===== src/rtl/ifetch_unit.sv =====
// ifetch_unit: instruction fetch stage.
//
// Owns the fetch PC (fpc), requests instruction words from memory over a
// req/ack handshake, buffers returned words in a small prefetch FIFO and
// presents the head word to the pipeline control unit. Control steers the
// fetch PC through PCwr/NPCop: sequential, branch target or IRQ vector.
// An empty FIFO presents a 32'd0 bubble, which control decodes as a NOP.
//
// Parameters
//   RESET_PC    fetch address after reset
//   IRQ_VECTOR  fetch address for NPCop = 2'b10
//   FIFO_DEPTH  prefetch entries; power of two, >= 2
//
// Ports
//   clk          in   1   clock, rising edge
//   rst          in   1   asynchronous, active-low reset
//   PCwr         in   1   pipeline advances this cycle (pop/redirect allowed)
//   NPCop        in   2   00 seq, 01 branch, 10 IRQ vector, 11 as 00
//   br_target    in   32  branch target from EX
//   imem_req     out  1   memory request valid (registered)
//   imem_addr    out  32  request word address (registered)
//   imem_ack     in   1   memory response valid, completes the request
//   imem_rdata   in   32  instruction word, valid with imem_ack
//   instruction  out  32  FIFO head word, 0 when empty
//   fetch_valid  out  1   FIFO non-empty
//   if_pc        out  32  address of head word, 0 when empty
//   if_pc4       out  32  if_pc + 4 (wraps)

module ifetch_unit #(
    parameter logic [31:0] RESET_PC   = 32'h0000_0000,
    parameter logic [31:0] IRQ_VECTOR = 32'h0000_0018,
    parameter int unsigned FIFO_DEPTH = 2
) (
    input  logic        clk,
    input  logic        rst,
    input  logic        PCwr,
    input  logic [1:0]  NPCop,
    input  logic [31:0] br_target,
    output logic        imem_req,
    output logic [31:0] imem_addr,
    input  logic        imem_ack,
    input  logic [31:0] imem_rdata,
    output logic [31:0] instruction,
    output logic        fetch_valid,
    output logic [31:0] if_pc,
    output logic [31:0] if_pc4
);

    localparam int unsigned PW = (FIFO_DEPTH > 1) ? $clog2(FIFO_DEPTH) : 1;
    localparam int unsigned CW = $clog2(FIFO_DEPTH + 1);
    localparam logic [CW-1:0] DepthC = CW'(FIFO_DEPTH);

    typedef enum logic [1:0] {
        StRun   = 2'd0,
        StWait  = 2'd1,
        StDrain = 2'd2
    } state_e;

    state_e          state;
    logic [31:0]     fpc;
    logic [PW-1:0]   rd_ptr;
    logic [PW-1:0]   wr_ptr;
    logic [CW-1:0]   count;
    logic [31:0]     fifo_pc   [FIFO_DEPTH];
    logic [31:0]     fifo_data [FIFO_DEPTH];

    logic            seq_op;
    logic            redirect;
    logic [31:0]     redirect_pc;
    logic            push;
    logic            pop;
    logic            can_issue;

    // Control decode. NPCop 11 behaves as sequential.
    always_comb begin
        seq_op      = (NPCop == 2'b00) || (NPCop == 2'b11);
        redirect    = PCwr && !seq_op;
        redirect_pc = (NPCop == 2'b10) ? IRQ_VECTOR : br_target;
        pop         = PCwr && seq_op && (count != '0);
        // Only an undisturbed WAIT delivers data; a same-cycle redirect drops it.
        push        = (state == StWait) && imem_ack && !redirect;
        // Nothing is outstanding in RUN, so count < depth guarantees a free slot.
        can_issue   = (count < DepthC) && !redirect;
    end

    // Fetch FSM, fetch PC, request outputs and FIFO bookkeeping.
    always_ff @(posedge clk or negedge rst) begin
        if (!rst) begin
            state     <= StRun;
            fpc       <= RESET_PC;
            imem_req  <= 1'b0;
            imem_addr <= RESET_PC;
            rd_ptr    <= '0;
            wr_ptr    <= '0;
            count     <= '0;
        end else begin
            // FIFO pointers: a redirect flushes, otherwise push and pop may coincide.
            if (redirect) begin
                rd_ptr <= '0;
                wr_ptr <= '0;
                count  <= '0;
            end else begin
                if (push) begin
                    wr_ptr <= wr_ptr + PW'(1);
                end
                if (pop) begin
                    rd_ptr <= rd_ptr + PW'(1);
                end
                if (push && !pop) begin
                    count <= count + CW'(1);
                end else if (pop && !push) begin
                    count <= count - CW'(1);
                end
            end

            case (state)
                StRun: begin
                    if (redirect) begin
                        fpc <= redirect_pc;
                    end else if (can_issue) begin
                        imem_req  <= 1'b1;
                        imem_addr <= fpc;
                        state     <= StWait;
                    end
                end
                StWait: begin
                    if (redirect) begin
                        fpc <= redirect_pc;
                        if (imem_ack) begin
                            imem_req <= 1'b0;
                            state    <= StRun;
                        end else begin
                            // Request must still complete; its data will be discarded.
                            state <= StDrain;
                        end
                    end else if (imem_ack) begin
                        fpc      <= fpc + 32'd4;
                        imem_req <= 1'b0;
                        state    <= StRun;
                    end
                end
                StDrain: begin
                    if (redirect) begin
                        fpc <= redirect_pc;
                    end
                    if (imem_ack) begin
                        imem_req <= 1'b0;
                        state    <= StRun;
                    end
                end
                default: begin
                    imem_req <= 1'b0;
                    state    <= StRun;
                end
            endcase
        end
    end

    // FIFO storage; contents are only observed through count, so no reset is needed.
    always_ff @(posedge clk) begin
        if (push) begin
            fifo_pc[wr_ptr]   <= imem_addr;
            fifo_data[wr_ptr] <= imem_rdata;
        end
    end

    always_comb begin
        fetch_valid = (count != '0);
        instruction = fetch_valid ? fifo_data[rd_ptr] : 32'd0;
        if_pc       = fetch_valid ? fifo_pc[rd_ptr] : 32'd0;
        if_pc4      = if_pc + 32'd4;
    end

endmodule

===== config.mk =====
export PLATFORM = ihp-sg13g2
export DESIGN_NAME = ifetch_unit
export DESIGN_NICKNAME = d
export VERILOG_FILES = /design/src/rtl/ifetch_unit.sv
export SDC_FILE = /design/constraint.sdc
export NUM_CORES = 1
export LEC_CHECK = 0
export BUFFER_PORTS_ARGS = -buffer_cell sg13g2_buf_2
export CAP_MARGIN = 15
export CORE_MARGIN = 24
export CORE_UTILIZATION = 50
export CTS_CLUSTER_DIAMETER = 80
export DETAILED_ROUTE_END_ITERATION = 12
export GPL_ROUTABILITY_DRIVEN = 0
export PLACE_DENSITY = 0.77
export SYNTH_ARGS = -nofsm -noshare
export SYNTH_HDL_FRONTEND = slang
export SYNTH_SLANG_ARGS = --single-unit

===== constraint.sdc =====
create_clock -name clk -period 1.4 [get_ports clk]
set_clock_uncertainty 0.15 [all_clocks]
set_input_delay 0.07 -clock clk [delete_from_list [all_inputs] [get_ports clk]]
set_output_delay 0.07 -clock clk [all_outputs]
set_load 0.1 [all_outputs]

==> results of run 1 <==
==> sequential cells by signal, summed over array words and instances (netlist names) <==
| name | flops |
|---|---|
| fifo_data | 64 |
| fifo_pc | 64 |
| fpc | 32 |
| imem_addr | 32 |
| count | 2 |
| state | 2 |
| imem_req | 1 |
| rd_ptr | 1 |
| wr_ptr | 1 |
==> placed cells by master (no fill, tap or decap), types with 2 or more instances in the layout <==
cell type,n
a22oi_1,12
o21ai_1,36
nor2_2,6
inv_8,6
buf_8,121
nor2b_1,5
tiehi,128
inv_4,2
and3_1,5
dfrbpq_2,9
nand3_1,23
nor2_1,10
a21oi_1,29
buf_2,145
and2_2,5
and2_1,11
nand4_1,18
a221oi_1,7
buf_4,15
xnor2_1,16
mux2_1,178
inv_1,26
nand2_2,19
buf_1,192
nand2_1,74
and3_2,3
nand2b_1,49
a21o_1,17
nor4_2,11
dlygate4sd3_1,70
xor2_1,16
nor3_1,3
nor3_2,12
nand3b_1,11
or2_1,2
dfrbpq_1,190
a21oi_2,58
and4_1,10
nand2b_2,7
buf_16,132
==> power breakdown <==
part | total, mW | switching [mW] | internal (mW)
sequential | 13.2 | 1.75 | 11.5
clock | 5.45 | 2.03 | 3.42
combinational | 23.9 | 12.6 | 11.3
total | 42.6 | 16.4 | 26.2
==> through the flow <==
| step | utilization | setup TNS (ps) | instance area, µm² |
|---|---|---|---|
| 2_1_floorplan | - | -20180 | 20350 |
| 3_3_place_gp | 0.7307 | -10730 | 26710 |
| 3_5_place_dp | 0.7307 | -12760 | 26710 |
| 4_1_cts | 0.8485 | -46090 | 31020 |
| 5_1_grt | 0.8870 | -62150 | 32430 |
| 6_report | 0.8870 | -51520 | 32430 |
==> layer usage <==
| metal | routed length [µm] | GRT usage | share of wire | vias to the layer above |
|---|---|---|---|---|
| Metal1 | - | - | - | 4877 |
| Metal2 | 37110 | 0.3564 | 0.51 | 5943 |
| Metal3 | 26700 | 0.1798 | 0.37 | 1056 |
| Metal4 | 8779 | 0.01385 | 0.12 | 19 |
| Metal5 | 71 | 0 | 0.00098 | - |
==> worst max-delay path: cells and delay by family (launching register included) <==
kind / cells / cell delay [ps]
AOI/OAI and AO/OA: 1 / 330
xor gates and xnor gates: 1 / 210
buffers and inverters: 5 / 600
DFF: 1 / 200
and+or+nand+nor: 3 / 580
==> area by class of cell <==
class / instances / area (µm²) / area share
flip-flops and latches: 199 / 9765 / 0.3011
clock inverters: 7 / 38.10 / 0.001175
tie cells: 128 / 929.0 / 0.02864
inverters: 29 / 275.8 / 0.008504
multi-input cells: 656 / 8511 / 0.2624
clock buffers: 49 / 1504 / 0.04638
repair buffers: 626 / 11410 / 0.3517
==> cells by family (layout without fill, tap and decap cells) <==
family | after synthesis | count (layout) | share of synthesized area
muxes | 178 | 178 | 0.1720
AOI/OAI and AO/OA | 159 | 159 | 0.08325
and+or+nand+nor | 287 | 287 | 0.1423
buffers and inverters | 115 | 711 | 0.05826
xor gates and xnor gates | 32 | 32 | 0.02473
DFF | 199 | 199 | 0.5191
other | 1 | 128 | 0.0003864
==> worst max path at each step <==
stage	from	endpoint	slack, ps
floorplan	rd_ptr	if_pc4[28]	-840
global placement	rd_ptr	if_pc4[31]	-350
detailed placement	rd_ptr	if_pc4[27]	-370
CTS	rd_ptr	if_pc4[28]	-760
global route	rd_ptr	if_pc4[30]	-1220
finish	rd_ptr	if_pc4[30]	-1120
==> timing repair <==
| item | CTS | global route |
|---|---|---|
| endpoints found under the hold margin | 113 | 0 |
| cloned | 0 | 0 |
| hold buffers | 70 | 0 |
| endpoints found under the setup margin | 121 | 167 |
| pin swaps | 83 | 73 |
| setup buffers | 43 | 60 |
| resized for setup | 211 | 146 |
==> impl_metrics.csv, run 1 <==
group,metric,value,unit
sta,worst_slack,-1123,ps
floorplan,num_tap_cells,0,
synth,synthTopCellsByArea,"dfrbpq_1 52%, mux2_1 17%, a21oi_1 4.2%",
placed_design,dpl.cell_count,1491,
critical_path,critPathKind,"reg2out",
cts,path_clk_slew,30,ps
synth,yosysSeqAreaShare,0.5191,
floorplan,io_pins,200,
critical_path,worstPathRequired,1180,ps
routing,routed_wl,72670,µm
cts,cts_buffers,49,
critical_path,rrSetupSlack,-140,ps
floorplan,coreArea,36560,µm²
sta,fin_crit,2523,ps
synth,synth_seq_cells,199,
global_routing,antenna_found_initial,0,
floorplan,die_area,58470,µm²
routing,vias_per_cell,7.022,
floorplan,initial_utilization,0.5137,
critical_path,cp_slowest_cell,"nand4_1",
final_layout,fillers,730,
job,drv_cap,0,
cts,clk_latency,380,ps
global_routing,grt_start_max_net_pins,17,
global_routing,grt_pass1_vias,10600,
synth,ys_warn_count,1,
critical_path,cpMostUsedCell,"buf_8",
critical_path,crit_chain,"buf_8 -> buf_8 -> nand3b_1 -> a221oi_1 -> nand4_1 -> buf_4 -> buf_2 -> nor3_2 -> xnor2_1 -> buf_16",
final_layout,final_cells,1694,
critical_path,max_stage_delay,350,ps
critical_path,rr_startpoint,"fpc[4]",
final_layout,insertedDiodeCount,0,
hold_path,min_from,"NPCop[1]",
critical_path,worstRegToRegCells,7,
sta,period_share,1.802,
synth,yosys.area.top_type,"dfrbpq_1",
global_routing,track_usage,0.1323,
final_layout,area_growth,72.68,%
sta,setup_viol,199,
routing,drtPass1Iterations,5,
placed_design,port_buffers,199,
hold_path,hp-class,"in2reg",
global_routing,grt_first_pass_wirelength,86500,µm
pwr,power-per-cell-area,1314,nW/µm²
routing,num_vias,11900,
status,status,"finished, violations left",
sta,holdWs,42.36,ps
routing,post-route-drc-count,0,
floorplan,die_y,241.8,µm
final_layout,fin_nets,1759,
floorplan,row_count,50,
global_routing,grt_overflow_total,0,
critical_path,crit_fanout,8,
synth,netlist_area,18780,µm²
synth,yosysTopAreaCellShare,0.5191,
sta,max_freq,396.4,MHz
synth,avgSynthCellArea,19.34,µm²
cts,cts_tree,"done",
sta,rsz0062_at_grt,"yes",
critical_path,r2r_end,"fpc[22]",
critical_path,cp-end-kind,"output port",
placed_design,pre_cts_slack,-373.6,ps
cts,numClockSinks,199,
sta,drv_fanout,1,
hold_path,whs_path_depth,5,
hold_path,hold_end,"fpc[3]",
sta,drv_slew,0,
synth,synth_most_common_cell,"dfrbpq_1",
cts,root_buffer,"buf_8",
synth,yosysUniqueCellTypes,34,
status,violations,"fanout limit, setup timing",
pwr,leakagePower,766.7,nW
synth,yosys-top-cells-count,"199 x dfrbpq_1, 178 x mux2_1, 93 x nand2_1",
synth,synth_flop_cell,"dfrbpq_1",
routing,drt_iter0_drc,1339,
pwr,power,42.63,mW
critical_path,startpoint_type,"flip-flop",
routing,ant_nets,0,
sta,slew_headroom,0.8675,
routing,wl_per_cell,42.90,µm
placed_design,hpwlAfterDp,36600,µm
cts,h-tree-depth,5,
critical_path,worstPathArrival,2300,ps
cts,clock_path_buffers,3,
final_layout,drive_gt1_frac,0.3270,
floorplan,die_w,241.8,µm
sta,hold_viol_final,0,
pwr,ir_worst_vdd,16330,µV
synth,netlist_instances,971,
sta,tightest_slew,332.3,ps
(Power assumes the default switching activity.)
==> run 2, diff against run 1 <==
==> constraint.sdc (replaced) <==
create_clock -name clk -period 2.23 [get_ports clk]
set_clock_uncertainty 0.15 [all_clocks]
set_input_delay 0.1115 -clock clk [delete_from_list [all_inputs] [get_ports clk]]
set_output_delay 0.1115 -clock clk [all_outputs]
set_load 0.1 [all_outputs]
==> impl_metrics.csv, run 2 (same netlist as run 1, synthesis figures left out) <==
group,metric,value,unit
global_routing,grt_first_pass_wirelength,63350,µm
final_layout,reg_top3,"fifo_data: 64 flops, fifo_pc: 64 flops",
pwr,power,20.28,mW
global_routing,track_usage,0.09379,
sta,slew_headroom,0.8096,
global_routing,grt_start_max_net_pins,17,
final_layout,fin_area,25170,µm²
routing,post-route-drc-count,0,
pwr,leakagePower,930.7,nW
placed_design,dpl.cell_count,1320,
cts,root_buffer,"buf_8",
cts,path_clk_slew,30,ps
cts,cts_tree,"done",
cts,clock_path_buffers,3,
sta,setup_tns,-128.9,ps
critical_path,cpMostUsedCell,"buf_1",
critical_path,max_stage_delay,230,ps
placed_design,hpwlAfterDp,32070,µm
job,drv_cap,0,
critical_path,startpoint_type,"flip-flop",
cts,h-tree-depth,5,
pwr,clkPwrFrac,0.159,
pwr,ir_worst_vdd,15520,µV
floorplan,row_count,50,
floorplan,die_area,58470,µm²
floorplan,die_y,241.8,µm
pwr,swShare,0.3889,
sta,holdWs,110.6,ps
sta,setup_viol,6,
final_layout,drive_gt1_frac,0.2169,
final_layout,fillers,1633,
routing,drtPass1Iterations,5,
floorplan,initial_utilization,0.5137,
final_layout,fin_nets,1536,
sta,drv_fanout,1,
sta,drv_slew,0,
pwr,seqPwrFrac,0.402,
critical_path,worstPathArrival,2010,ps
routing,wl_per_cell,28.51,µm
routing,routed_wl,41940,µm
floorplan,io_pins,200,
floorplan,num_tap_cells,0,
sta,tightest_slew,477.5,ps
final_layout,insertedDiodeCount,0,
placed_design,place_area,22090,µm²
routing,ant_nets,0,
sta,worst_slack,-41.43,ps
status,status,"finished, violations left",
placed_design,port_buffers,199,
routing,vias_per_cell,5.812,
critical_path,cp-end-kind,"output port",
critical_path,rrSetupSlack,500,ps
pwr,p_int,12.39,mW
routing,num_vias,8549,
critical_path,worstPathRequired,1970,ps
final_layout,layout_common_cells,"198 x dfrbpq_1, 198 x buf_2, 178 x mux2_1",
cts,clk_latency,370,ps
sta,period_share,1.019,
global_routing,grt_overflow_total,0,
sta,rsz0062_at_grt,"yes",
pwr,power-per-cell-area,805.7,nW/µm²
global_routing,grt_pass1_vias,8849,
cts,cts_buffers,49,
pwr,power_switching,7.886,mW
critical_path,crit_fanout,8,
critical_path,crit_chain,"buf_2 -> nand2b_1 -> a221oi_1 -> buf_1 -> buf_1 -> nand4_1 -> buf_4 -> nor4_2 -> xor2_1 -> buf_16",
floorplan,coreArea,36560,µm²
final_layout,final_cells,1471,
status,violations,"fanout limit, setup timing",
critical_path,worst-path-buf-inv,5,
pwr,power_frac_comb,0.439,
sta,fin_crit,2271,ps
cts,numClockSinks,199,
sta,hold_viol_final,0,
sta,max_freq,440.3,MHz
floorplan,die_w,241.8,µm
final_layout,area_growth,34.00,%
global_routing,antenna_found_initial,0,
hold_path,hp-class,"in2reg",
critical_path,critPathKind,"reg2out",
routing,drt_iter0_drc,608,
critical_path,critPathTopFamily,"buffers and inverters",
critical_path,cp_slowest_cell,"dfrbpq_2",
==> run 2: cell types whose count changed in the layout (fill, tap and decap cells not counted), sizes merged <==
cell	delta
buf	-223
==> run 2: power groups by stage <==
stage | combinational (mW) | sequential (mW) | clock, mW
after floorplan | 5.95 | 8.70 | 0
after global placement | 8.55 | 8.14 | 0
after detailed placement | 8.63 | 8.20 | 0
after CTS | 8.79 | 8.16 | 3.25
after global routing | 9.36 | 8.32 | 3.41
final | 8.90 | 8.15 | 3.23
==> run 2: final timing paths <==
kind                           from            end  cells after the start
max                          rd_ptr     if_pc4[28]                     10
min                        NPCop[1]         fpc[4]                      5
max reg2reg                state[1]       count[0]                      7
min reg2reg                  fpc[0]         fpc[0]                      2
max in group asynchronous       rst  imem_addr[24]                      5
min in group asynchronous       rst        fpc[16]                      2
==> run 2: worst reg2reg max path: stages, from the launching register on <==
cell	delay (ps)
dfrbpq_1	230
nand2b_1	110
a21oi_1	100
buf_1	190
buf_1	210
nand2_1	260
xnor2_1	170
mux2_1	190
==> run 2: final cells by class <==
type,count,area (µm²),share of cell area
clock buffer,49,1504,0.05977
clock inverter,7,38.10,0.001514
inverter,29,157.9,0.006273
multi-input combinational,656,8087,0.3213
sequential,199,9751,0.3875
tie,128,929.0,0.03691
timing repair buffer,403,4699,0.1867
==> run 2: metal layers <==
layer / up-vias / share of wire / track usage / wire length, µm
Metal5: - / 0 / 0 / 0
Metal4: 0 / 0.033 / 0.002458 / 1396
Metal3: 210 / 0.43 / 0.1452 / 18070
Metal2: 3933 / 0.54 / 0.2375 / 22480
Metal1: 4406 / - / - / -
==> run 2: repair_timing <==
item,4_1_cts,5_1_grt
setup endpoints to repair,32,36
gates resized for setup,12,23
hold buffers,70,0
pin swaps,7,16
setup buffers,16,9
hold endpoints to repair,107,0
==> run 2: metrics by stage <==
stage / utilization / setup slack [ps]
finish: 0.6883 / -41.43
global route: 0.6883 / -155.1
CTS: 0.6826 / -34.21
detailed placement: 0.6043 / 40.51
global placement: 0.6043 / 108.6
floorplan: - / -261.5
==> run 3, diff against run 2 <==
--- a/config.mk
+++ b/config.mk
@@ -13,6 +13,7 @@
 export DETAILED_ROUTE_END_ITERATION = 12
 export GPL_ROUTABILITY_DRIVEN = 0
 export PLACE_DENSITY = 0.77
+export REMOVE_ABC_BUFFERS = 1
 export SYNTH_ARGS = -nofsm -noshare
 export SYNTH_HDL_FRONTEND = slang
 export SYNTH_SLANG_ARGS = --single-unit
==> impl_metrics.csv, run 3 (same netlist as run 1, synthesis figures left out) <==
group,metric,value,unit
status,status,"finished, violations left",
status,violations,"fanout limit, setup timing",
floorplan,die_y,241.8,µm
global_routing,grt_first_pass_wirelength,65530,µm
routing,post-route-drc-count,0,
final_layout,area_growth,35.47,%
floorplan,io_pins,200,
critical_path,worstPathRequired,1970,ps
sta,fin_crit,2296,ps
cts,clock_path_buffers,3,
routing,drt_iter0_drc,335,
final_layout,fillers,1589,
cts,cts_buffers,49,
pwr,power_frac_comb,0.449,
cts,root_buffer,"buf_8",
critical_path,startpoint_type,"flip-flop",
floorplan,num_tap_cells,0,
final_layout,fin_util,0.6959,
pwr,leakagePower,925.3,nW
sta,setup_tns,-91.42,ps
sta,worst_slack,-66.42,ps
placed_design,dpl.cell_count,1328,
final_layout,final_common_cell,"dfrbpq_1",
pwr,seqPwrFrac,0.395,
sta,hold_viol_final,0,
routing,routedLengthmetal2,22990,µm
critical_path,worst-path-buf-inv,4,
critical_path,cp_slowest_cell,"nor4_2",
routing,routed_wl,43660,µm
sta,period_share,1.030,
final_layout,layout_common_cells,"198 x dfrbpq_1, 186 x buf_2, 178 x mux2_1",
floorplan,row_count,50,
pwr,clkPwrFrac,0.156,
sta,max_freq,435.5,MHz
final_layout,fin_nets,1542,
pwr,power-per-cell-area,807.7,nW/µm²
final_layout,final_cells,1477,
routing,dr_wl_metal3,19560,µm
pwr,p_int,12.62,mW
placed_design,place_area,22240,µm²
job,drv_cap,0,
global_routing,antenna_found_initial,0,
final_layout,fin_area,25440,µm²
routing,vias_per_cell,5.811,
sta,slew_headroom,0.8050,
sta,tightest_slew,489.0,ps
critical_path,critPathTopFamily,"simple AND/OR/NAND/NOR gates",
critical_path,max_stage_delay,250,ps
critical_path,critPathKind,"reg2out",
cts,path_clk_slew,30,ps
critical_path,cpMostUsedCell,"buf_1",
sta,drv_fanout,1,
placed_design,pre_cts_slack,-49.65,ps
hold_path,hp-class,"in2reg",
placed_design,hpwlAfterDp,33560,µm
floorplan,die_area,58470,µm²
floorplan,coreArea,36560,µm²
global_routing,track_usage,0.09724,
routing,ant_nets,0,
cts,h-tree-depth,5,
floorplan,initial_utilization,0.5137,
critical_path,worstPathArrival,2030,ps
placed_design,port_buffers,199,
final_layout,insertedDiodeCount,0,
routing,wl_metal4,1104,µm
critical_path,crit_chain,"buf_1 -> buf_8 -> nand3b_1 -> a221oi_1 -> nand4_1 -> nor4_2 -> buf_1 -> xor2_1 -> buf_16",
routing,wl_per_cell,29.56,µm
final_layout,drive_gt1_frac,0.2126,
final_layout,reg_top3,"fifo_data: 64 flops, fifo_pc: 64 flops",
routing,num_vias,8583,
critical_path,crit_fanout,8,
floorplan,die_w,241.8,µm
sta,drv_slew,0,
cts,clk_latency,370,ps
pwr,ir_worst_vdd,19750,µV
sta,rsz0062_at_grt,"yes",
cts,numClockSinks,199,
global_routing,grt_overflow_total,0,
pwr,swShare,0.3859,
critical_path,cp-end-kind,"output port",
global_routing,grt_start_max_net_pins,17,
cts,cts_tree,"done",
sta,setup_viol,4,
routing,drtPass1Iterations,4,
pwr,power_switching,7.931,mW
global_routing,grt_pass1_vias,8983,
## run 3: cell count changes in the layout (fill, tap and decap cells not counted), moves of 3 or more
| cell | previous run | this run |
|---|---|---|
| buf_8 | 39 | 50 |
| a21oi_1 | 76 | 81 |
| nand2_1 | 88 | 91 |
| buf_2 | 198 | 186 |
| nand2_2 | 5 | 2 |
| a21oi_2 | 11 | 6 |
| buf_16 | 32 | 35 |
## run 3: final timing paths
check                           startpoint    endpoint  slack [ps]  depth (start not counted)
worst max-delay path                rd_ptr  if_pc4[31]         -70                          9
worst min-delay path              NPCop[1]    count[1]         110                          5
worst max register to register     fpc[11]     fpc[23]         450                          6
worst min register to register      fpc[1]      fpc[1]         140                          2
max in group asynchronous              rst     fpc[11]        1210                          4
min in group asynchronous              rst     fpc[31]         170                          2
## run 3: final cells by class
cell class / instances / area, µm² / share of cell area
timing repair buffer: 409 / 5031 / 0.1977
inverter: 29 / 157.9 / 0.006204
tie: 128 / 929.0 / 0.03651
clock buffer: 49 / 1504 / 0.05912
multi-input combinational: 656 / 8032 / 0.3157
clock inverter: 7 / 38.10 / 0.001498
sequential: 199 / 9751 / 0.3832
## run 3: per-layer routing
metal	part of all wire	vias up	global-route usage
Metal5	0	-	0
Metal4	0.025	0	0
Metal3	0.45	195	0.1561
Metal2	0.53	3986	0.2416
Metal1	-	4402	-
## run 3: stage by stage
step                hold WS [ps]  power (mW)
floorplan                  17.35       14.61
detailed placement         132.4       17.01
finish                     105.4       20.55
CTS                        70.65       20.43
global placement           121.6       16.84
global route               120.8       21.36
## run 3: tightest hold or removal path, delay by kind of cell
kind | cells | cell delay [ps]
buffers and inverters | 1 | 70
AND/OR/NAND/NOR | 2 | 150
XOR/XNOR | 1 | 160
AO/OA/AOI/OAI | 1 | 70
## run 3: repair_timing
| action | 4_1_cts | 5_1_grt |
|---|---|---|
| setup endpoints to repair | 27 | 32 |
| setup buffers | 11 | 13 |
| hold endpoints to repair | 106 | 0 |
| hold buffers | 71 | 0 |
| gates resized for setup | 32 | 32 |
| cloned | 0 | 0 |
| pin swaps | 12 | 15 |
## run 3: power groups by stage
stage                     combinational, mW  sequential [mW]  clock (mW)
after floorplan                        5.77             8.84           0
after global placement                 8.75             8.09           0
after detailed placement               8.87             8.14           0
after CTS                              9.09             8.11        3.24
after global routing                   9.69             8.27        3.39
final                                  9.22             8.11        3.22
